File: config.mk
export PLATFORM = ihp-sg13g2
export DESIGN_NAME = phase_ramp_generator_flat
export DESIGN_NICKNAME = d
export VERILOG_FILES = /design/src/rtl/phase_ramp_generator_if.sv /design/src/rtl/phase_ramp_generator.sv /design/src/flat_wrapper.sv
export SDC_FILE = /design/constraint.sdc
export NUM_CORES = 1
export LEC_CHECK = 0
export BUFFER_PORTS_ARGS = -buffer_cell sg13g2_buf_2
export CAP_MARGIN = 15
export CORE_MARGIN = 20
export CORE_UTILIZATION = 45
export CTS_CLUSTER_DIAMETER = 100
export DETAILED_ROUTE_END_ITERATION = 12
export SLEW_MARGIN = 10
export SYNTH_ARGS = -nofsm -noshare
export SYNTH_HDL_FRONTEND = slang
export SYNTH_SLANG_ARGS = --single-unit
File: constraint.sdc
create_clock -name clock -period 2.5 [get_ports clock]
set_input_delay 0.25 -clock clock [delete_from_list [all_inputs] [get_ports clock]]
set_output_delay 0.25 -clock clock [all_outputs]
set_load 0.005 [all_outputs]
File: src/rtl/phase_ramp_generator_if.sv
// phase_ramp_generator_if: phase sample stream toward the sine stage (valid/ready)
interface phase_ramp_generator_if;
  logic [15:0] phase_out;
  logic        phase_valid;
  logic        phase_ready;
  modport master (output phase_out, output phase_valid, input phase_ready);
  modport slave  (input phase_out, input phase_valid, output phase_ready);
endinterface

File: src/rtl/phase_ramp_generator.sv
// phase_ramp_generator: burst tone/chirp phase source; a 32-bit accumulator whose
// top 16 bits (65536 = 2*pi) are streamed to the sine stage over valid/ready.
module phase_ramp_generator #(
  parameter int ACC_W = 32,
  parameter int CNT_W = 16
) (
  input  logic                 clock,
  input  logic                 reset_n,
  input  logic                 start,
  input  logic                 abort,
  input  logic [15:0]          phase_init,
  input  logic [ACC_W-1:0]     freq_start,
  input  logic [ACC_W-1:0]     freq_step,
  input  logic [CNT_W-1:0]     num_samples,
  phase_ramp_generator_if.master ph,
  output logic                 busy,
  output logic                 done
);
  typedef enum logic [1:0] {IDLE, RUN, DONE} state_t;
  state_t             state_q;
  logic [ACC_W-1:0]   acc_q, freq_q, step_q, acc_d;
  logic [CNT_W-1:0]   rem_q;
  logic [15:0]        phase_q;
  logic               valid_q, busy_q, done_q, fire;
  assign acc_d          = acc_q + freq_q;
  assign fire           = valid_q && ph.phase_ready;
  assign ph.phase_out   = phase_q;
  assign ph.phase_valid = valid_q;
  assign busy           = busy_q;
  assign done           = done_q;
  // phase_q tracks acc_q's top bits as a register so the output never glitches
  always_ff @(posedge clock or negedge reset_n) begin
    if (!reset_n) begin
      state_q <= IDLE;
      acc_q   <= '0;
      freq_q  <= '0;
      step_q  <= '0;
      rem_q   <= '0;
      phase_q <= '0;
      valid_q <= 1'b0;
      busy_q  <= 1'b0;
      done_q  <= 1'b0;
    end else begin
      done_q <= 1'b0;
      if (abort) begin
        state_q <= IDLE;
        valid_q <= 1'b0;
        busy_q  <= 1'b0;
      end else begin
        case (state_q)
          IDLE: if (start) begin
            acc_q   <= {phase_init, {(ACC_W-16){1'b0}}};
            freq_q  <= freq_start;
            step_q  <= freq_step;
            rem_q   <= num_samples;
            phase_q <= phase_init;
            if (num_samples != '0) begin
              state_q <= RUN;
              valid_q <= 1'b1;
              busy_q  <= 1'b1;
            end else begin
              state_q <= DONE;
              done_q  <= 1'b1;
            end
          end
          RUN: if (fire) begin
            acc_q   <= acc_d;
            freq_q  <= freq_q + step_q;
            rem_q   <= rem_q - CNT_W'(1);
            phase_q <= acc_d[ACC_W-1 -: 16];
            if (rem_q == CNT_W'(1)) begin
              state_q <= DONE;
              valid_q <= 1'b0;
              busy_q  <= 1'b0;
              done_q  <= 1'b1;
            end
          end
          default: state_q <= IDLE;
        endcase
      end
    end
  end
endmodule

File: src/flat_wrapper.sv
// flat-port wrapper written by rule: the top's interface ports become plain ports
module phase_ramp_generator_flat 
#(
  parameter int ACC_W = 32,
  parameter int CNT_W = 16
)
  (clock, reset_n, start, abort, phase_init, freq_start, freq_step, num_samples, busy, done, ph_phase_out, ph_phase_valid, ph_phase_ready);
  phase_ramp_generator_if ph_i ();
  input  logic clock;
  input  logic reset_n;
  input  logic start;
  input  logic abort;
  input  logic [15:0] phase_init;
  input  logic [ACC_W-1:0] freq_start;
  input  logic [ACC_W-1:0] freq_step;
  input  logic [CNT_W-1:0] num_samples;
  output logic busy;
  output logic done;
  output wire logic [$bits(ph_i.phase_out)-1:0] ph_phase_out;
  output wire logic [$bits(ph_i.phase_valid)-1:0] ph_phase_valid;
  input wire logic [$bits(ph_i.phase_ready)-1:0] ph_phase_ready;
  assign ph_phase_out = ph_i.phase_out;
  assign ph_phase_valid = ph_i.phase_valid;
  assign ph_i.phase_ready = ph_phase_ready;
  phase_ramp_generator #(.ACC_W(ACC_W), .CNT_W(CNT_W)) u_core (.clock(clock), .reset_n(reset_n), .start(start), .abort(abort), .phase_init(phase_init), .freq_start(freq_start), .freq_step(freq_step), .num_samples(num_samples), .ph(ph_i), .busy(busy), .done(done));
endmodule
==> impl_metrics.env, run 1 <==
export IMPL_syn_to_final_growth_pct=15.4
export IMPL_synthTopCellsByCount="156 x o21ai_1, 116 x dfrbpq_1, 99 x buf_1, 96 x nand2_1, 83 x nor2_1"
export IMPL_post_drt_wl_per_cell_um=26.9
export IMPL_ys_warn_count=1
export IMPL_status="finished, violations left"
export IMPL_cts_hold_buffers=0
export IMPL_cts_buffers=49
export IMPL_cts_tree="done"
export IMPL_power_leakage_nw=1130
export IMPL_htree_levels=5
export IMPL_cp_cell_sequence="xor2_1 > nand4_1 > buf_2 > buf_1 > nor3_2 > a221oi_1 > o21ai_1 > buf_1 > nand4_1 > buf_2 > nand4_1 > nand3_1 > buf_4 > a221oi_1 > o21ai_1 > buf_1 > a21o_1 > a21oi_1 > a21oi_1"
export IMPL_worstMarginPinSlew_ps=372
export IMPL_cts_root_buf="buf_8"
export IMPL_synthCells=1211
export IMPL_dieArea_sq_mm=0.0535
export IMPL_clock_sinks=116
export IMPL_initial_core_util_pct=46.5
export IMPL_synth_main_ff_cell="dfrbpq_1"
export IMPL_critPathCaptureType="flip-flop"
export IMPL_dieHeight_um=231
export IMPL_seq_area_frac_synth_pct=34.5
export IMPL_synth_area_sq_mm=0.0165
export IMPL_drt_iter0_markers=544
export IMPL_post_place_ws_ps=84.5
export IMPL_overflow=0
export IMPL_synth_seq_cells=116
export IMPL_io_pins=120
export IMPL_n_antenna_cell=0
export IMPL_fin_cells=1407
export IMPL_viasPerCell=6.42
export IMPL_setup_viol=0
export IMPL_dp_final_hpwl_mm=29.3
export IMPL_drt_wl_total_mm=37.9
export IMPL_seq_area_sq_mm=0.00569
export IMPL_fin_ws_ps=93.9
export IMPL_ant_nets=0
export IMPL_synth_top_cells_by_area="dfrbpq_1 35%, o21ai_1 8.6%, buf_1 4.4%"
export IMPL_maxCapViolations=0
export IMPL_io_buffer_count=119
export IMPL_dr_pass1_iters=4
export IMPL_clock_fmax_mhz=416
export IMPL_grt_usage_pct=9.19
export IMPL_synth_top_area_cell="dfrbpq_1"
export IMPL_core_area_sq_mm=0.0354
export IMPL_clk_path_buf_depth=3
export IMPL_ir_drop_v=0.00972
export IMPL_fin_worst_skew_ps=8.80
export IMPL_multi_input_area_sq_mm=0.00911
export IMPL_critPathMaxStageDelay_ps=210
export IMPL_path_buf_inv=6
export IMPL_grt_max_degree=17
export IMPL_grt_pass1_wl_mm=58.4
export IMPL_cp_arrival_ps=2640
export IMPL_synth_top_area_share_pct=34.5
export IMPL_place_area_sq_mm=0.0172
export IMPL_final_area_sq_mm=0.0190
export IMPL_p_total_mw=9.63
export IMPL_drv_fanout=1
export IMPL_num_rows=49
export IMPL_die_w_um=231
export IMPL_whs_ps=34.4
export IMPL_hp_class="input port to flip-flop"
export IMPL_grt_pass1_vias=8860
export IMPL_crit_type="flip-flop to flip-flop"
export IMPL_place_gp_congestion=0.550
export IMPL_via_count=9039
export IMPL_postLayoutCoreUtil_pct=53.7
export IMPL_fillers=2050
export IMPL_path_clk_slew_ps=30
export IMPL_fin_crit_sh_pct=96.2
export IMPL_crit_family="compound AO/OA/AOI/OAI gates"
export IMPL_post_place_cells=1320
export IMPL_violations="fanout limit"
export IMPL_yosysUniqueCellTypes=39
export IMPL_worstPathRequired_ps=2740
export IMPL_antenna_found_initial=0
export IMPL_nets=1498
export IMPL_setup_tns_ps=0
export IMPL_yosysMostFrequentCell="o21ai_1"
export IMPL_hold_violations=0
export IMPL_clkLatencyLatePin_ps=370
export IMPL_setup_worst_path_start_class="flip-flop"
export IMPL_syn_area_per_cell_sq_um=13.6
export IMPL_syn_nets=1312
export IMPL_p_per_area_mw_per_mm2=507
export IMPL_drcViolationCount=0
export IMPL_tap_cells=0
export IMPL_min_period_ps=2410
export IMPL_critPathMaxFanout=4
export IMPL_final_max_slew_violation_count=0
export IMPL_critical_path_slowest_cell="dfrbpq_1"
export IMPL_max_slew_margin_pct=85.2
export IMPL_layout_drive_gt1_share_pct=14.7
-- repair_timing --
| action | CTS | global route |
|---|---|---|
| resized for setup | 0 | 11 |
| setup buffers | 0 | 26 |
| setup endpoints to repair | 0 | 12 |
-- final timing paths --
kind	startpoint	end	slack, ps	cells past startpoint
max	u_core.step_q[17]	u_core.freq_q[30]	90	19
min	abort	u_core.ph.phase_valid	30	2
min in group asynchronous	reset_n	u_core.freq_q[28]	150	1
max in group asynchronous	reset_n	u_core.step_q[14]	1600	4
min reg2reg	u_core.rem_q[10]	u_core.rem_q[10]	300	2
max reg2reg	u_core.step_q[17]	u_core.freq_q[30]	90	19
-- report_power, final --
part / total [mW] / internal, mW / switching (mW)
clock: 2.71 / 1.91 / 0.800
combinational: 3.24 / 1.44 / 1.80
sequential: 3.67 / 3.19 / 0.481
total: 9.63 / 6.54 / 3.08
-- registers in the layout, indices dropped and copies added, names as in the netlist --
register / count
u_core.rem_q: 16
u_core.ph.phase_out: 1
u_core.step_q: 32
u_core.freq_q: 32
u_core.state_q: 2
u_core.acc_q: 31
u_core.ph.phase_valid: 1
u_core.done: 1
-- area by class of cell --
type | instances | area share [%]
repair buffers | 274 | 11.8
inverters | 69 | 1.98
multi-input cells | 887 | 48.0
clock inverters | 12 | 0.344
clock buffers | 49 | 7.92
flip-flops and latches | 116 | 30.0
-- layout by cell type, fill, tap and decap left out, types with 4 or more instances in the layout --
cell	instances
buf_2	134
dfrbpq_1	112
nand4_1	24
nor2_1	83
buf_8	33
nand2b_1	22
a21oi_1	74
nor3_1	33
inv_1	81
and2_1	25
or2_1	26
buf_1	138
nand2_1	94
a221oi_1	28
o21ai_1	156
nor2b_1	10
nand3_1	53
xor2_1	26
mux2_1	31
or3_1	12
nor4_1	14
a21o_1	37
dfrbpq_2	4
xnor2_1	47
nand3b_1	11
and3_1	14
buf_16	16
a22oi_1	46
nor4_2	5
-- routing by layer --
metal	routed length (um)	part of all wire (%)	vias to the layer above	global-route usage [%]
Metal4	1300	3.4	6	0
Metal2	19500	51	4133	22.3
Metal1	-	-	4665	-
Metal5	56	0.15	-	0
Metal3	17100	45	235	15.2
-- worst register-to-register path: cells and delay by family (launching register included) --
family / cells / stage delay (ps)
AO/OA/AOI/OAI: 7 / 790
XOR/XNOR: 1 / 120
buffers and inverters: 6 / 650
flip-flops: 1 / 210
AND/OR/NAND/NOR: 5 / 530
-- logic make-up (layout without fill, tap and decap cells) --
kind of cell / Yosys count / in the layout / share of synthesized area (%)
DFF: 116 / 116 / 34.5
buffers and inverters: 208 / 404 / 10.3
xor gates and xnor gates: 73 / 73 / 6.44
and+or+nand+nor: 439 / 439 / 24.0
AOI/OAI and AO/OA: 343 / 343 / 21.2
muxes: 32 / 32 / 3.54
Power figures use the tool's default switching activity.
==> inputs of run 2 (changes only) <==
Settings changed: CORE_UTILIZATION 45 to 60, PLACE_DENSITY from default to 0.83, REMOVE_ABC_BUFFERS from default to 1.
==> run 2 against run 1 <==
  * The flow still finishes with violations (fanout limit)
  * Sequential share of layout area rose by 0.41 points
  * Sequential power about the same
  * First-iteration DRC count is 39% higher
  * Cell count fell by 2.4%
  * Critical path depth decreased by 6
  * Maximum frequency is 1.7% higher
  * Non-clock buffer count is 34 lower
  * Flip-flop and latch count is the same
  * Total power fell by 1.5%
  * Worst hold slack improved by 3.1 ps
  * Critical path type unchanged
  * Largest cell class unchanged
  * Highest routed layer unchanged
==> impl_metrics.env, run 2 (same netlist as run 1, synthesis figures left out) <==
export IMPL_fin_worst_skew_ps=5.48
export IMPL_cts_hold_buffers=0
export IMPL_cp_arrival_ps=2610
export IMPL_core_area_sq_mm=0.0268
export IMPL_worstPathRequired_ps=2740
export IMPL_dieHeight_um=206
export IMPL_layout_common_cells="156 x o21ai_1, 131 x buf_2, 115 x dfrbpq_1"
export IMPL_place_area_sq_mm=0.0171
export IMPL_io_buffer_count=119
export IMPL_wl_metal3_mm=16.0
export IMPL_p_per_area_mw_per_mm2=507
export IMPL_cts_buffers=49
export IMPL_layout_drive_gt1_share_pct=14.4
export IMPL_p_sw_share_pct=31.8
export IMPL_grt_pass1_wl_mm=56.5
export IMPL_biggestRegsByFlops="u_core.freq_q: 32 flops, u_core.step_q: 32 flops, u_core.acc_q: 31 flops"
export IMPL_antenna_found_initial=0
export IMPL_ir_drop_v=0.00630
export IMPL_power_leakage_nw=625
export IMPL_clkLatencyLatePin_ps=370
export IMPL_overflow=0
export IMPL_post_drt_wl_per_cell_um=26.3
export IMPL_htree_levels=5
export IMPL_hp_class="input port to flip-flop"
export IMPL_tap_cells=0
export IMPL_pwr_share_comb_pct=33.1
export IMPL_clk_path_buf_depth=3
export IMPL_drv_fanout=1
export IMPL_clock_sinks=116
export IMPL_whs_ps=37.6
export IMPL_via_count=9154
export IMPL_dp_final_hpwl_mm=27.4
export IMPL_place_gp_congestion=0.561
export IMPL_n_antenna_cell=0
export IMPL_setup_worst_path_start_class="flip-flop"
export IMPL_crit_type="flip-flop to flip-flop"
export IMPL_min_period_ps=2370
export IMPL_r2r_start="u_core.freq_q[0]"
export IMPL_final_area_sq_mm=0.0187
export IMPL_grt_usage_pct=11.3
export IMPL_status="finished, violations left"
export IMPL_critPathMaxFanout=8
export IMPL_cts_root_buf="buf_8"
export IMPL_grt_pass1_vias=8982
export IMPL_drt_iter0_markers=755
export IMPL_clock_fmax_mhz=423
export IMPL_violations="fanout limit"
export IMPL_maxCapViolations=0
export IMPL_r2r_end="u_core.acc_q[30]"
export IMPL_metal4WireLength_mm=2.09
export IMPL_dr_pass1_iters=7
export IMPL_nets=1464
export IMPL_drcViolationCount=0
export IMPL_die_w_um=206
export IMPL_num_rows=43
export IMPL_final_max_slew_violation_count=0
export IMPL_viasPerCell=6.67
export IMPL_clockPowerShare_pct=28.3
export IMPL_hold_depth=2
export IMPL_setup_viol=0
export IMPL_min_to="u_core.ph.phase_valid"
export IMPL_critPathCaptureType="flip-flop"
export IMPL_max_slew_margin_pct=83.9
export IMPL_fin_crit_sh_pct=94.7
export IMPL_rsz0062_at_grt="yes"
export IMPL_ant_nets=0
export IMPL_metal2_length_mm=18.0
export IMPL_worstMarginPinSlew_ps=403
export IMPL_cts_tree="done"
export IMPL_power_frac_seq_pct=38.6
export IMPL_final_common_cell="o21ai_1"
export IMPL_path_clk_slew_ps=20
export IMPL_dieArea_sq_mm=0.0423
export IMPL_drt_wl_total_mm=36.1
export IMPL_r2r_slack_ps=130
export IMPL_reg2reg_depth=13
export IMPL_fillers=1332
export IMPL_internal_power_mw=6.47
export IMPL_initial_core_util_pct=61.3
export IMPL_io_pins=120
export IMPL_grt_max_degree=17
export IMPL_syn_to_final_growth_pct=13.7
export IMPL_p_switching_mw=3.01
export IMPL_hold_start="abort"
export IMPL_hold_violations=0
-- run 2: cell types whose count changed in the layout (fill, tap and decap cells not counted), moves of 3 or more --
cell | before | now
buf_1 | 138 | 108
buf_2 | 134 | 131
dfrbpq_1 | 112 | 115
dfrbpq_2 | 4 | 1
-- run 2: worst max-delay path by stage --
stage / from / end
floorplan: abort / u_core.freq_q[27]
global placement: u_core.freq_q[16] / u_core.acc_q[30]
detailed placement: u_core.freq_q[16] / u_core.acc_q[30]
CTS: u_core.freq_q[16] / u_core.acc_q[30]
global route: u_core.freq_q[0] / u_core.acc_q[30]
finish: u_core.freq_q[0] / u_core.acc_q[30]
-- run 2: power by group through the flow --
stage / combinational, mW / clock, mW / sequential, mW
final: 3.14 / 2.69 / 3.66
after global routing: 3.44 / 2.79 / 3.72
after CTS: 3.03 / 2.69 / 3.65
after detailed placement: 2.99 / 0 / 3.66
after global placement: 2.90 / 0 / 3.64
after floorplan: 2.15 / 0 / 3.64
-- run 2: through the flow --
stage          setup TNS [ps]  power (mW)  std cells  utilization, %  worst slack, ps
3_3_place_gp                0        6.53       1304            63.5              143
3_5_place_dp                0        6.65       1304            63.5             21.6
6_report                    0        9.48       1373            69.7              134
2_1_floorplan          -46920        5.78       1072               -            -1350
4_1_cts                     0        9.37       1365            69.4             2.71
5_1_grt                 -14.9        9.95       1373            69.7            -8.09
-- run 2: layer usage --
layer | vias to the layer above | global-route usage, % | share of wire, %
Metal1 | 4595 | - | -
Metal4 | 4 | 0.404 | 5.8
Metal5 | - | 0 | 0.13
Metal2 | 4190 | 28.2 | 50
Metal3 | 365 | 17.7 | 44
-- run 2: layout make-up --
cell class / instances / area (sq um) / area share, %
clock buffers: 49 / 1500 / 8.04
clock inverters: 12 / 65.3 / 0.349
inverters: 69 / 376 / 2.01
multi-input cells: 887 / 9100 / 48.6
flip-flops and latches: 116 / 5680 / 30.4
repair buffers: 240 / 1990 / 10.6
-- run 2: critical path: stages, from the launching register on --
cell      delay [ps]
dfrbpq_1         250
a22oi_1          130
nor4_2           200
nor2_2           100
or4_1            230
and4_2           150
o21ai_1          220
nand3_1          150
nand4_1           80
nand3_1          160
a21oi_1          150
xnor2_1          130
mux2_1           190
nor3_1            90
-- run 2: timing repair --
action | CTS | global route
endpoints found under the setup margin | 0 | 12
resized for setup | 0 | 7
setup buffers | 0 | 8
==> inputs of run 3 (changes only) <==
Settings changed: CORE_UTILIZATION 60 to 54, PLACE_DENSITY 0.83 to 0.78.
Clock period 2.5 ns to 2.1 ns, I/O delays scaled along.
==> run 3 against run 2 <==
  * The flow finishes with violations (fanout limit, setup timing)
  * Core utilization grew 1.2 points
  * Critical path depth up 5
  * Setup slack lost 340 ps
  * Critical path type unchanged
  * Largest cell class unchanged
  * Largest power group is now combinational logic
==> impl_metrics.env, run 3 (same netlist as run 1, synthesis figures left out) <==
export IMPL_n_antenna_cell=0
export IMPL_crit_type="flip-flop to flip-flop"
export IMPL_power_leakage_nw=700
export IMPL_metal4WireLength_mm=2.54
export IMPL_hold_violations=0
export IMPL_grt_usage_pct=11.3
export IMPL_dr_pass1_iters=5
export IMPL_worstMarginPinSlew_ps=377
export IMPL_p_switching_mw=3.96
export IMPL_dieArea_sq_mm=0.0461
export IMPL_multi_input_area_sq_mm=0.00924
export IMPL_final_max_slew_violation_count=0
export IMPL_min_period_ps=2300
export IMPL_place_gp_congestion=0.543
export IMPL_max_slew_margin_pct=84.9
export IMPL_cts_tree="done"
export IMPL_pwr_share_comb_pct=39.6
export IMPL_internal_power_mw=8.44
export IMPL_maxCapViolations=0
export IMPL_path_clk_slew_ps=30
export IMPL_hp_class="input port to flip-flop"
export IMPL_fin_ws_ps=-202
export IMPL_nets=1680
export IMPL_clock_sinks=116
export IMPL_rsz0062_at_grt="yes"
export IMPL_clock_fmax_mhz=434
export IMPL_dp_final_hpwl_mm=28.8
export IMPL_biggestRegsByFlops="u_core.freq_q: 32 flops, u_core.step_q: 32 flops, u_core.acc_q: 31 flops"
export IMPL_place_area_sq_mm=0.0181
export IMPL_io_pins=120
export IMPL_metal2_length_mm=20.0
export IMPL_p_sw_share_pct=31.9
export IMPL_cts_root_buf="buf_8"
export IMPL_final_common_cell="buf_1"
export IMPL_cts_buffers=49
export IMPL_power_frac_seq_pct=34.6
export IMPL_setup_worst_path_start_class="flip-flop"
export IMPL_core_area_sq_mm=0.0296
export IMPL_fillers=1370
export IMPL_critPathCaptureType="flip-flop"
export IMPL_seq_area_sq_mm=0.00571
export IMPL_clkLatencyLatePin_ps=380
export IMPL_clockPowerShare_pct=25.8
export IMPL_p_total_mw=12.4
export IMPL_status="finished, violations left"
export IMPL_layout_drive_gt1_share_pct=17.3
export IMPL_postLayoutCoreUtil_pct=71.0
export IMPL_fin_worst_skew_ps=14.0
export IMPL_htree_levels=5
export IMPL_antenna_found_initial=0
export IMPL_ir_drop_v=0.0100
export IMPL_drt_iter0_markers=583
export IMPL_initial_core_util_pct=55.5
export IMPL_critical_path_slowest_cell="dfrbpq_2"
export IMPL_final_area_sq_mm=0.0210
export IMPL_ant_nets=0
export IMPL_violations="fanout limit, setup timing"
export IMPL_layout_common_cells="259 x buf_1, 156 x o21ai_1, 148 x buf_2"
export IMPL_critPathMaxStageDelay_ps=200
export IMPL_grt_pass1_vias=9569
export IMPL_setup_viol=20
export IMPL_via_count=9921
export IMPL_cp_cell_sequence="buf_8 > a21o_1 > a221oi_1 > nor3_2 > a21o_1 > nor3_1 > a221oi_1 > buf_2 > buf_1 > a221oi_1 > buf_2 > buf_2 > nor3_2 > o21ai_1 > xnor2_1 > buf_1 > o21ai_1 > a22oi_1"
export IMPL_grt_pass1_wl_mm=61.6
export IMPL_p_per_area_mw_per_mm2=590
export IMPL_syn_to_final_growth_pct=27.8
export IMPL_critPathMaxFanout=5
export IMPL_drv_fanout=1
export IMPL_cp_arrival_ps=2530
export IMPL_post_drt_wl_per_cell_um=25.1
export IMPL_tap_cells=0
export IMPL_drcViolationCount=0
export IMPL_dieHeight_um=215
export IMPL_wl_metal3_mm=17.3
export IMPL_worstPathRequired_ps=2330
export IMPL_drt_wl_total_mm=39.9
export IMPL_num_rows=45
export IMPL_overflow=0
export IMPL_fin_crit_sh_pct=110
export IMPL_die_w_um=215
export IMPL_clk_path_buf_depth=3
export IMPL_viasPerCell=6.24
export IMPL_grt_max_degree=17
export IMPL_io_buffer_count=119
-- run 3: layer usage --
metal	GRT usage, %	part of all wire, %
Metal5	0	0.023
Metal2	27.9	50
Metal4	0.679	6.4
Metal3	17.8	43
-- run 3: through the flow --
stage,TNS (ps),std cells,worst slack (ps),hold WS [ps]
floorplan,-77390,1072,-1740,266
global placement,-1410,1441,-163,293
detailed placement,-2620,1441,-221,299
CTS,-798,1547,-119,2.54
global route,-6240,1589,-361,3.53
finish,-2060,1589,-202,17.0
-- run 3: timing repair --
item / 4_1_cts / 5_1_grt
endpoints found under the hold margin: 13 / 19
resized for setup: 50 / 34
setup buffers: 36 / 29
pin swaps: 63 / 74
hold buffers: 11 / 19
endpoints found under the setup margin: 22 / 31
-- run 3: path summary, 6_finish.rpt --
kind,start,end,slack [ps],cells after the start
max,u_core.freq_q[16],u_core.acc_q[28],-200,18
min,freq_step[26],u_core.step_q[26],20,3
max reg2reg,u_core.freq_q[16],u_core.acc_q[28],-200,18
min reg2reg,u_core.rem_q[2],u_core.rem_q[2],310,2
max in group asynchronous,reset_n,u_core.acc_q[10],1360,4
min in group asynchronous,reset_n,u_core.rem_q[7],80,1
-- run 3: layout make-up --
type	count	share of cell area [%]
Multi-Input combinational cell	887	43.9
Sequential cell	116	27.1
Timing Repair Buffer	456	19.7
Clock buffer	49	7.15
Inverter	69	1.79
Clock inverter	12	0.311
-- run 3: power groups by stage --
stage / Sequential, mW / Combinational, mW / Clock [mW]
after floorplan: 4.33 / 2.56 / 0
after global placement: 4.24 / 3.96 / 0
after detailed placement: 4.26 / 4.08 / 0
after CTS: 4.27 / 4.45 / 3.21
after global routing: 4.35 / 5.34 / 3.34
final: 4.29 / 4.91 / 3.20
-- run 3: worst max-delay path: cells and delay by family (launching register included) --
kind,cells,cell delay [ps]
compound gates,8,1000
xor+xnor,1,130
buf+inv,6,570
flops,1,200
simple gates,3,250
